--- src/rtl/seq_detector_param.sv ---
// =============================================================================
// seq_detector_param : serial bit-sequence detector with a runtime-loadable
// pattern (1..PAT_W bits), overlapping/non-overlapping modes and optional
// saturating match counter (enabled by defining SEQ_DET_CNT_EN).
// Revision: 1.0
// =============================================================================
`default_nettype none

module seq_detector_param #(
  parameter int               PAT_W   = 8,
  parameter logic [PAT_W-1:0] DEF_PAT = PAT_W'(3'b110),
  parameter int               DEF_LEN = 3,
  parameter int               CNT_W   = 8
) (
  input  logic                         clk,
  input  logic                         rst,
  input  logic                         en,
  input  logic                         din,
  input  logic                         overlap,
  input  logic                         cfg_load,
  input  logic [PAT_W-1:0]             cfg_pattern,
  input  logic [$clog2(PAT_W+1)-1:0]   cfg_len,
  output logic                         dout,
  output logic [CNT_W-1:0]             match_cnt
);

  localparam int               LEN_W   = $clog2(PAT_W + 1);
  localparam logic [LEN_W-1:0] C_PAT_W = LEN_W'(PAT_W);

  logic [PAT_W-1:0] r_hist;
  logic [LEN_W-1:0] r_fill;
  logic [PAT_W-1:0] r_pat;
  logic [LEN_W-1:0] r_len;
  logic             r_dout;

  logic [PAT_W-1:0] w_hist_nxt;
  logic [LEN_W-1:0] w_fill_inc;
  logic [LEN_W-1:0] w_len_cfg;
  logic [PAT_W-1:0] w_mask;
  logic             w_match;

  always_comb begin
    w_hist_nxt = {r_hist[PAT_W-2:0], din};
    w_fill_inc = (r_fill == C_PAT_W) ? r_fill : r_fill + 1'b1;
    w_len_cfg  = ((cfg_len == '0) || (cfg_len > C_PAT_W)) ? C_PAT_W : cfg_len;
    // Shifting by len == PAT_W clears everything, giving an all-ones mask.
    w_mask     = ~({PAT_W{1'b1}} << r_len);
    w_match    = (w_fill_inc >= r_len) && (((w_hist_nxt ^ r_pat) & w_mask) == '0);
  end

  always_ff @(posedge clk or negedge rst) begin
    if (!rst) begin
      r_hist <= '0;
      r_fill <= '0;
      r_pat  <= DEF_PAT;
      r_len  <= LEN_W'(DEF_LEN);
      r_dout <= 1'b0;
    end else if (cfg_load) begin
      r_pat  <= cfg_pattern;
      r_len  <= w_len_cfg;
      r_hist <= '0;
      r_fill <= '0;
      r_dout <= 1'b0;
    end else if (en) begin
      r_hist <= w_hist_nxt;
      r_dout <= w_match;
      // Non-overlapping mode discards the matched bits from the window.
      r_fill <= (w_match && !overlap) ? '0 : w_fill_inc;
    end else begin
      r_dout <= 1'b0;
    end
  end

  assign dout = r_dout;

`ifdef SEQ_DET_CNT_EN
  logic [CNT_W-1:0] r_cnt;

  always_ff @(posedge clk or negedge rst) begin
    if (!rst) begin
      r_cnt <= '0;
    end else if (!cfg_load && en && w_match && (r_cnt != {CNT_W{1'b1}})) begin
      r_cnt <= r_cnt + 1'b1;
    end
  end

  assign match_cnt = r_cnt;
`else
  assign match_cnt = '0;
`endif

endmodule

`default_nettype wire

--- config.mk ---
export PLATFORM = asap7
export DESIGN_NAME = seq_detector_param
export DESIGN_NICKNAME = d
export VERILOG_FILES = /design/src/rtl/seq_detector_param.sv
export SDC_FILE = /design/constraint.sdc
export NUM_CORES = 1
export LEC_CHECK = 0
export ABC_AREA = 1
export BUFFER_PORTS_ARGS = -buffer_cell BUFx3_ASAP7_75t_R
export CORE_ASPECT_RATIO = 0.9
export CORE_MARGIN = 1
export CORE_UTILIZATION = 30
export CORNER = BC
export CTS_CLUSTER_DIAMETER = 50
export DETAILED_ROUTE_END_ITERATION = 8
export MAX_ROUTING_LAYER = M5
export PLACE_DENSITY_LB_ADDON = 0.2
export SLEW_MARGIN = 20
export SYNTH_ARGS = -nofsm -noshare
export SYNTH_HDL_FRONTEND = slang
export SYNTH_SLANG_ARGS = --single-unit
--- constraint.sdc ---
# times in ps, capacitances in fF
create_clock -name clk -period 298 [get_ports clk]
set_input_delay 29.8 -clock clk [delete_from_list [all_inputs] [get_ports clk]]
set_output_delay 29.8 -clock clk [all_outputs]
set_load 5 [all_outputs]
==> results of run 1 <==
cell usage in the layout, fill, tap and decap left out, types with 2 or more instances in the layout:
cell / instances
DFFASRHQNx1: 24
TIEHIx1: 24
INVx1: 19
NOR2x1: 19
BUFx3: 18
BUFx2: 16
NAND2x1: 14
OAI21x1: 8
AO21x1: 8
TIELOx1: 8
AO22x1: 7
XOR2x2: 5
XNOR2x2: 5
OAI22x1: 5
AOI21x1: 4
NOR2x2: 3
INVx2: 3
AND3x1: 3
NAND3x1: 2
power by group:
| group | switching (mW) | internal [mW] | leakage, nW |
|---|---|---|---|
| clock | 0.0388 | 0.0158 | 0.179 |
| combinational | 0.0419 | 0.0319 | 8.80 |
| sequential | 0.0101 | 0.0894 | 2.60 |
| total | 0.0907 | 0.137 | 11.6 |
worst max-delay path, delay by kind of cell (launching register included):
| family | cells | cell delay [ps] |
|---|---|---|
| AND/OR/NAND/NOR | 5 | 74 |
| buffers and inverters | 1 | 25 |
| AO/OA/AOI/OAI | 1 | 11 |
| flip-flops | 1 | 68 |
worst paths after layout:
kind                                from        end  slack, ps  depth (start not counted)
min in group clk                 overlap  r_fill[0]         12                          3
worst max register to register  r_len[3]  r_fill[2]        108                          7
worst min register to register  r_len[0]   r_len[0]         53                          1
worst max-delay path            r_len[3]  r_fill[2]        108                          7
worst min-delay path                 rst   r_len[2]          4                          2
max in group asynchronous            rst   r_pat[2]        258                          2
sequential cells by signal (all words and copies together), names as in the netlist:
| register | flops |
|---|---|
| r_pat | 8 |
| r_hist | 7 |
| r_fill | 4 |
| r_len | 4 |
| dout | 1 |
through the flow:
stage	cell area (µm²)	util
after floorplan	23.3	-
after global placement	25.2	0.360
after detailed placement	25.2	0.360
after CTS	26.3	0.375
after global routing	26.5	0.377
final	26.5	0.377
logic make-up after synthesis:
logic type | after synthesis | share of synthesized area
AO/OA/AOI/OAI | 33 | 0.177
XOR/XNOR | 10 | 0.0729
buffers and inverters | 38 | 0.106
flip-flops | 24 | 0.414
other | 2 | 0.00398
AND/OR/NAND/NOR | 47 | 0.226
layout make-up:
| class | instances | area (µm²) | share of cell area |
|---|---|---|---|
| multi-input combinational | 90 | 10.5 | 0.395 |
| sequential | 24 | 9.10 | 0.344 |
| timing repair buffer | 31 | 2.52 | 0.0953 |
| tap | 58 | 1.69 | 0.0639 |
| tie | 32 | 1.40 | 0.0529 |
| inverter | 22 | 1.01 | 0.0380 |
| clock buffer | 3 | 0.219 | 0.00826 |
| clock inverter | 1 | 0.0729 | 0.00275 |
layer usage:
layer,up-vias,wire (µm)
M6,0,0
M7,-,0
M5,0,14
M4,15,21
M1,539,-
M2,705,170
M3,56,144
timing repair:
item | in CTS | in global routing
hold endpoints to repair | 30 | 2
hold buffers | 11 | 2
gates resized for setup | 0 | 0
setup endpoints to repair | 0 | 0
==> flow_metrics.py, run 1 <==
metrics = {
    "final_layout": {
        "antenna_cells": 0,
        "finalNonFillerCells": 261,
        "area_delta_synth_final_pct": 20.4,
        "n_fill_cell": 360,
        "drive_gt1_frac": 0.281,
        "fin_nets": 222,
    },
    "setup_path": {
        "crit_arrival_ps": 217,
        "worstPathCellList": "INVx1, NOR2x1, NOR3x1, NOR2x2, NAND3x2, NOR3x2, OAI21x1",
        "start_kind": "flop",
        "slowest_stage": "DFFASRHQNx1",
        "worstPathMaxFanout": 6,
        "cp-end-kind": "flop",
        "crit_required_ps": 324,
        "crit_path_max_incr_delay_ps": 68,
        "worstSetupPathType": "reg2reg",
    },
    "yosys": {
        "netlist_top_cells_count": "DFFASRHQNx1 (24), INVx1 (19), NOR2x1 (19)",
        "yosysTopAreaCell": "DFFASRHQNx1",
        "synthDistinctLibCells": 27,
        "synth_top_area_share": 0.414,
        "ys_warn_count": 1,
        "synthCells": 154,
        "avgSynthCellArea_um2": 0.143,
        "synthArstFlopShare": 1.00,
        "synth-seq-cells": 24,
        "synth_ff_type": "DFFASRHQNx1",
        "synthMostInstantiatedCell": "DFFASRHQNx1",
        "synth_area_um2": 22.0,
        "synth.area.top_cells": "DFFASRHQNx1 (41%), NOR2x1 (7.6%), NAND2x1 (5.6%)",
        "yosysSeqAreaShare": 0.414,
    },
    "clocking": {
        "clock_sinks": 24,
        "clkSlewWorstSetupHoldPaths_ps": 31,
        "cts_buffer_depth": 2,
        "clkLatencyLatePin_ps": 37,
        "tritoncts": "built",
        "cts_made_buffers": 3,
        "postCtsSetupBuffers": 0,
        "ctsRootBufferMaster": "BUFx2",
        "htree_num_levels": 1,
    },
    "floorplan": {
        "die_w_um": 11.0,
        "die_area_um2": 112,
        "core_um2": 70.2,
        "rows": 29,
        "die_h_um": 10.1,
        "start_util": 0.313,
        "ioPinCount": 27,
    },
    "place": {
        "place_congestion": 0.551,
        "dpl_worst_slack_ps": 110,
        "hpwl_um": 269,
        "placedCellCount": 244,
        "port_buffers": 18,
    },
    "detailed_routing": {
        "routedWlPerCell_um": 1.34,
        "drc": 0,
        "vias": 1315,
        "drtAntennaViolNets": 0,
        "drtIter0Drc": 11,
        "routed_wl_um": 350,
        "viasPerCell": 5.04,
        "drt_pass1_iterations": 3,
    },
    "timing": {
        "rsz0062_at_grt": "no",
        "worst_slack_ps": 108,
        "hold_viol": 0,
        "worstMarginPinSlew_ps": 71.0,
        "maxSlewHeadroom": 0.778,
        "period_share": 0.639,
        "finalSetupTns_ps": 0,
        "whs_ps": 3.66,
        "max_freq_mhz": 5250,
        "period_needed_ps": 190,
        "setup_viol": 0,
        "fin_skew_ps": 3.29,
        "drv_slew": 0,
    },
    "global_route": {
        "busiest_layer": "M2",
        "grtUsageTotal": 0.0548,
        "use_m3": 0.0702,
        "globalRoutem2Util": 0.110,
        "grt_pass1_wl_um": 595,
        "overflow": 0,
        "grt_pass1_vias": 1270,
        "grt_max_degree": 25,
        "grtUsagem4": 0.0122,
    },
    "power": {
        "p_per_area_mw_per_mm2": 8600,
        "power.total_mw": 0.228,
        "static-leakage-power_nw": 11.6,
        "ir_worst_vdd_uv": 1700,
    },
    "status": {
        "outcome": "finished clean",
    },
    "run": {
        "maxCapViolCount": 0,
    },
    "min_path": {
        "hold_class": "in2async",
    },
}
Note: power is estimated with default switching activity, not from simulation.
==> run 2, diff against run 1 <==
--- a/config.mk
+++ b/config.mk
@@ -5,7 +5,7 @@
 export SDC_FILE = /design/constraint.sdc
 export NUM_CORES = 1
 export LEC_CHECK = 0
-export ABC_AREA = 1
+export ABC_AREA = 0
 export BUFFER_PORTS_ARGS = -buffer_cell BUFx3_ASAP7_75t_R
 export CORE_ASPECT_RATIO = 0.9
 export CORE_MARGIN = 1
==> constraint.sdc (replaced) <==
# times in ps, capacitances in fF
create_clock -name clk -period 197 [get_ports clk]
set_input_delay 19.7 -clock clk [delete_from_list [all_inputs] [get_ports clk]]
set_output_delay 19.7 -clock clk [all_outputs]
set_load 5 [all_outputs]
==> run 2 against run 1 <==
The flow now finishes with violations (negative setup slack). Sequential share of layout area decreased by 0.52 points. Via count increased by 15%. Non-clock buffer count increased by 16. Wire length increased by 18%. Highest routed layer unchanged. Count of clock-buffer cells in the layout increased by 1. Hold slack got worse by 2.1 ps.
==> flow_metrics.py, run 2 <==
metrics = {
    "status": {
        "outcome": "finished, violations left",
        "violations": "negative setup slack",
    },
    "detailed_routing": {
        "routedWlPerCell_um": 1.54,
        "drtIter0Drc": 20,
        "m2Wirelength_um": 167,
        "drtAntennaViolNets": 0,
        "dr_wl_m4_um": 32,
        "drc": 0,
        "drt_pass1_iterations": 4,
        "routed_wl_um": 412,
        "viasPerCell": 5.66,
        "vias": 1512,
        "dr_wl_m3_um": 197,
    },
    "floorplan": {
        "core_um2": 66.1,
        "rows": 28,
        "start_util": 0.315,
        "die_w_um": 10.8,
        "die_area_um2": 107,
        "die_h_um": 9.90,
        "ioPinCount": 27,
    },
    "timing": {
        "rsz0062_at_grt": "yes",
        "hold_viol": 0,
        "period_needed_ps": 198,
        "setup_viol": 3,
        "drv_slew": 0,
        "maxSlewHeadroom": 0.789,
        "worst_slack_ps": -1.18,
        "worstMarginPinSlew_ps": 67.5,
        "period_share": 1.01,
        "max_freq_mhz": 5050,
        "whs_ps": 1.53,
        "fin_skew_ps": 3.38,
    },
    "run": {
        "maxCapViolCount": 0,
    },
    "global_route": {
        "overflow": 0,
        "grtUsageTotal": 0.0664,
        "grt_max_degree": 23,
        "grt_pass1_vias": 1482,
        "grt_pass1_wl_um": 699,
    },
    "final_layout": {
        "mostFrequentLayoutCells": "BUFx3 (31), DFFASRHQNx1 (24), TIEHIx1 (24)",
        "antenna_cells": 0,
        "area_delta_synth_final_pct": 29.2,
        "n_fill_cell": 351,
        "largest_register": "r_pat",
        "layout_commonest_cell": "BUFx3",
        "largest_reg_flops": 8,
        "drive_gt1_frac": 0.379,
        "utilization": 0.407,
        "finalNonFillerCells": 267,
        "fin_nets": 230,
        "top_regs": "r_pat: 8 flops, r_hist: 7 flops",
    },
    "clocking": {
        "clkSlewWorstSetupHoldPaths_ps": 31,
        "cts.repair.resized": 0,
        "clock_sinks": 24,
        "clkLatencyLatePin_ps": 37,
        "tritoncts": "built",
        "cts_made_buffers": 3,
        "htree_num_levels": 1,
        "ctsRootBufferMaster": "BUFx2",
        "cts_buffer_depth": 2,
    },
    "yosys": {
        "synth_area_um2": 20.8,
        "avgSynthCellArea_um2": 0.143,
        "synth_ff_type": "DFFASRHQNx1",
        "synthDistinctLibCells": 28,
        "netlist_top_cells_count": "DFFASRHQNx1 (24), INVx1 (15), AO21x1 (12), BUFx2 (12), NAND2x1 (12)",
        "yosysSeqAreaShare": 0.437,
        "yosysTopAreaCell": "DFFASRHQNx1",
        "synth_top_area_share": 0.437,
        "synthArstFlopShare": 1.00,
        "synthMostInstantiatedCell": "DFFASRHQNx1",
        "synth.area.top_cells": "DFFASRHQNx1 (44%), XNOR2x2 (6.2%), AO21x1 (5.0%)",
        "ys_warn_count": 1,
        "synth-seq-cells": 24,
        "synthCells": 145,
    },
    "setup_path": {
        "cp-end-kind": "flop",
        "r2r_setup_slack_ps": -1,
        "worstPathCellList": "BUFx6f, OR2x6, XNOR2x1, AO32x1, OA211x2, OR5x1, INVx1",
        "worstSetupPathType": "reg2reg",
        "slowest_stage": "DFFASRHQNx1",
        "rr_startpoint": "r_fill[0]",
        "crit_required_ps": 224,
        "rr_worst_depth": 7,
        "start_kind": "flop",
        "crit_path_max_incr_delay_ps": 47,
        "reg2reg_to": "dout",
        "worstPathMaxFanout": 6,
        "crit_arrival_ps": 225,
    },
    "power": {
        "power.total_mw": 0.387,
        "static-leakage-power_nw": 13.6,
        "p_per_area_mw_per_mm2": 14400,
        "ir_worst_vdd_uv": 4050,
    },
    "min_path": {
        "hold-path-cell-count": 3,
        "min_from": "cfg_pattern[1]",
        "hold_class": "in2reg",
        "holdPathEnd": "r_pat[1]",
    },
    "place": {
        "place_congestion": 0.621,
        "placedCellCount": 245,
        "hpwl_um": 287,
        "port_buffers": 18,
    },
}
-- run 2: cell count changes in the layout (fill, tap and decap cells not counted), moves of 5 or more --
cell | before | now
BUFx3 | 18 | 31
OR3x1 | 0 | 5
OAI22x1 | 5 | 0
OA211x2 | 0 | 9
NOR2x1 | 19 | 9
AO22x1 | 7 | 0
OAI21x1 | 8 | 0
-- run 2: cell families (layout without fill, tap and decap cells) --
logic type | after synthesis | after routing | share of synthesized area
buf+inv | 30 | 66 | 0.0932
compound gates | 35 | 35 | 0.186
xor+xnor | 12 | 12 | 0.0939
other cells | 2 | 32 | 0.00420
simple gates | 42 | 42 | 0.186
flops | 24 | 24 | 0.437
-- run 2: what timing repair did --
item / 4_1_cts / 5_1_grt
hold endpoints to repair: 33 / 1
pin swaps: 0 / 2
setup endpoints to repair: 3 / 5
hold buffers: 13 / 1
setup buffers: 1 / 3
-- run 2: stage by stage --
step	setup TNS [ps]	setup WS [ps]	instance area, µm²
floorplan	0	5.00	22.1
global route	-26.4	-6.52	26.9
finish	-2.26	-1.18	26.9
CTS	-5.05	-1.87	26.6
detailed placement	-0.916	-0.585	25.1
global placement	0	1.14	25.1
-- run 2: worst max-delay path by stage --
stage | from | cells after the start | endpoint | slack (ps)
4_1_cts | r_fill[1] | 6 | r_fill[3] | -2
3_3_place_gp | r_fill[0] | 7 | dout | 1
5_1_grt | r_fill[0] | 7 | dout | -7
6_report | r_fill[0] | 7 | dout | -1
3_5_place_dp | r_fill[1] | 6 | r_fill[3] | -0.6
2_1_floorplan | r_fill[0] | 7 | dout | 5
-- run 2: layout make-up --
cell class	count	area, µm²	area share
inverter	15	0.656	0.0244
sequential	24	9.10	0.338
multi-input combinational	89	9.68	0.360
clock buffer	4	0.394	0.0146
tap	56	1.63	0.0607
tie	32	1.40	0.0521
timing repair buffer	47	4.02	0.150
-- run 2: power by group --
part           total [mW]  internal [mW]  switching, mW
combinational       0.128         0.0691         0.0593
clock               0.102         0.0438         0.0583
sequential          0.157          0.144         0.0131
-- run 2: metal layers --
metal  share of wire  vias to the layer above  global-route usage
M3              0.48                       71              0.0992
M4             0.078                       15              0.0187
M7                 0                        -                   -
M1                 -                      580                   -
M2              0.41                      846               0.118
M5             0.034                        0              0.0134
M6                 0                        0                   -
-- run 2: worst max-delay path, delay by kind of cell (launching register included) --
family / cells / cell delay [ps]
AO/OA/AOI/OAI: 2 / 50
XOR/XNOR: 1 / 15
buffers and inverters: 2 / 24
flip-flops: 1 / 47
AND/OR/NAND/NOR: 2 / 51
==> run 3, diff against run 2 <==
--- a/config.mk
+++ b/config.mk
@@ -5,11 +5,11 @@
 export SDC_FILE = /design/constraint.sdc
 export NUM_CORES = 1
 export LEC_CHECK = 0
-export ABC_AREA = 0
+export ABC_AREA = 1
 export BUFFER_PORTS_ARGS = -buffer_cell BUFx3_ASAP7_75t_R
 export CORE_ASPECT_RATIO = 0.9
 export CORE_MARGIN = 1
-export CORE_UTILIZATION = 30
+export CORE_UTILIZATION = 57
 export CORNER = BC
 export CTS_CLUSTER_DIAMETER = 50
 export DETAILED_ROUTE_END_ITERATION = 8
==> run 3 against run 2 <==
The run now ends clean. Largest cell class unchanged. Clock skew increased by 0.21 ps. Wire length decreased by 9.7%. Via count decreased by 6.3%. Design area decreased by 0.22%. Worst setup slack improved by 14 ps. Largest power group unchanged. Sequential share of layout area increased by 0.074 points.
==> flow_metrics.py, run 3 (synthesis gave the netlist of run 1 again) <==
metrics = {
    "setup_path": {
        "rr_startpoint": "r_len[3]",
        "worstPathMaxFanout": 4,
        "rr_worst_depth": 7,
        "crit_required_ps": 220,
        "cp-end-kind": "flop",
        "crit_path_max_incr_delay_ps": 60,
        "crit_arrival_ps": 207,
        "path_buf_inv": 1,
        "cp_top_family": "simple AND/OR/NAND/NOR gates",
        "worstPathCellList": "INVx1, NOR2x1, NOR3x1, NOR2x2, NAND3x2, NOR3x2, OAI21x1",
        "worstSetupPathType": "reg2reg",
        "reg2reg_to": "r_fill[3]",
        "slowest_stage": "DFFASRHQNx1",
        "r2r_setup_slack_ps": 13,
        "start_kind": "flop",
    },
    "clocking": {
        "htree_num_levels": 1,
        "ctsRootBufferMaster": "BUFx2",
        "clkLatencyLatePin_ps": 36,
        "clock_sinks": 24,
        "cts_buffer_depth": 2,
        "cts_made_buffers": 3,
        "tritoncts": "built",
        "cts.repair.resized": 0,
        "clkSlewWorstSetupHoldPaths_ps": 30,
    },
    "timing": {
        "drv_slew": 0,
        "maxSlewHeadroom": 0.775,
        "finalSetupTns_ps": 0,
        "period_share": 0.937,
        "worstMarginPinSlew_ps": 72.1,
        "period_needed_ps": 184,
        "max_freq_mhz": 5420,
        "fin_skew_ps": 3.59,
        "whs_ps": 2.39,
        "setup_viol": 0,
        "rsz0062_at_grt": "no",
        "hold_viol": 0,
    },
    "detailed_routing": {
        "routed_wl_um": 372,
        "drc": 0,
        "dr_wl_m3_um": 187,
        "drtIter0Drc": 6,
        "dr_wl_m4_um": 25,
        "m2Wirelength_um": 133,
        "routedWlPerCell_um": 1.47,
        "drt_pass1_iterations": 2,
        "vias": 1417,
        "drtAntennaViolNets": 0,
        "viasPerCell": 5.60,
    },
    "floorplan": {
        "ioPinCount": 27,
        "start_util": 0.598,
        "die_h_um": 7.89,
        "die_w_um": 8.55,
        "die_area_um2": 67.4,
        "rows": 21,
        "core_um2": 36.7,
    },
    "power": {
        "static-leakage-power_nw": 12.3,
        "p_per_area_mw_per_mm2": 13700,
        "ir_worst_vdd_uv": 4340,
    },
    "min_path": {
        "hold-path-cell-count": 3,
        "holdPathEnd": "r_fill[2]",
        "hold_class": "in2reg",
        "min_from": "overlap",
    },
    "run": {
        "maxCapViolCount": 0,
    },
    "global_route": {
        "grtUsageTotal": 0.0998,
        "grt_max_degree": 24,
        "grt_pass1_vias": 1462,
        "overflow": 0,
        "grt_pass1_wl_um": 634,
    },
    "final_layout": {
        "multiInputGateArea_um2": 10.5,
        "antenna_cells": 0,
        "fin_nets": 230,
        "largest_reg_flops": 8,
        "area_delta_synth_final_pct": 22.0,
        "top_regs": "r_pat: 8 flops, r_hist: 7 flops",
        "drive_gt1_frac": 0.308,
        "area.sequential_um2": 9.10,
        "largest_register": "r_pat",
        "n_fill_cell": 193,
        "mostFrequentLayoutCells": "DFFASRHQNx1 (24), TIEHIx1 (24), BUFx3 (22)",
    },
    "place": {
        "place_congestion": 0.529,
        "port_buffers": 18,
        "hpwl_um": 270,
    },
    "status": {
        "outcome": "finished clean",
    },
}
## run 3: cell count changes in the layout (fill, tap and decap cells not counted), moves of 5 or more
| cell | delta |
|---|---|
| NOR2x1 | +10 |
| BUFx3 | -9 |
| OA211x2 | -9 |
| OAI21x1 | +8 |
| AO22x1 | +7 |
| OAI22x1 | +5 |
| OR3x1 | -5 |
## run 3: power breakdown
group | leakage [nW] | internal, mW | switching, mW | total, mW
Clock | 0.283 | 0.0437 | 0.0544 | 0.0981
Sequential | 2.60 | 0.135 | 0.0116 | 0.147
Combinational | 9.45 | 0.0538 | 0.0693 | 0.123
## run 3: tightest hold or removal path, cell delays in order
cell and delay [ps]:
BUFx3 11, NOR3x2 13, OAI21x1 8
## run 3: how the worst max path moves through the flow
stage / from / to / depth (start not counted)
finish: r_len[3] / r_fill[3] / 7
global route: r_len[3] / r_fill[3] / 7
CTS: r_len[1] / r_fill[3] / 7
detailed placement: r_len[1] / r_fill[3] / 7
global placement: r_len[3] / r_fill[2] / 8
floorplan: r_len[2] / r_fill[0] / 7
## run 3: per-stage QoR
step                area, µm²  std cells  worst slack [ps]   util  total power, mW
floorplan                23.3        184              21.2      -            0.249
global placement         25.0        231              14.4  0.681            0.262
detailed placement       25.0        231              11.0  0.681            0.263
CTS                      26.6        251              6.08  0.724            0.366
global route             26.8        253              5.10  0.730            0.380
finish                   26.8        253              12.5  0.730            0.368
## run 3: what timing repair did
action                                  in CTS  in global routing
setup buffers                                0                  2
endpoints found under the hold margin       36                  0
endpoints found under the setup margin       0                  4
hold buffers                                16                  0
## run 3: cell type report
class                      instances  share of cell area
inverter                          22              0.0375
timing repair buffer              39               0.121
tie                               32              0.0522
sequential                        24               0.339
tap                               42              0.0457
clock buffer                       4              0.0147
multi-input combinational         90               0.390
## run 3: layer usage
layer	up-vias	global-route usage	share of wire
M7	-	-	0
M6	0	-	0
M5	0	0.0315	0.073
M4	21	0.0206	0.067
M3	75	0.162	0.50
M2	766	0.158	0.36
M1	555	-	-
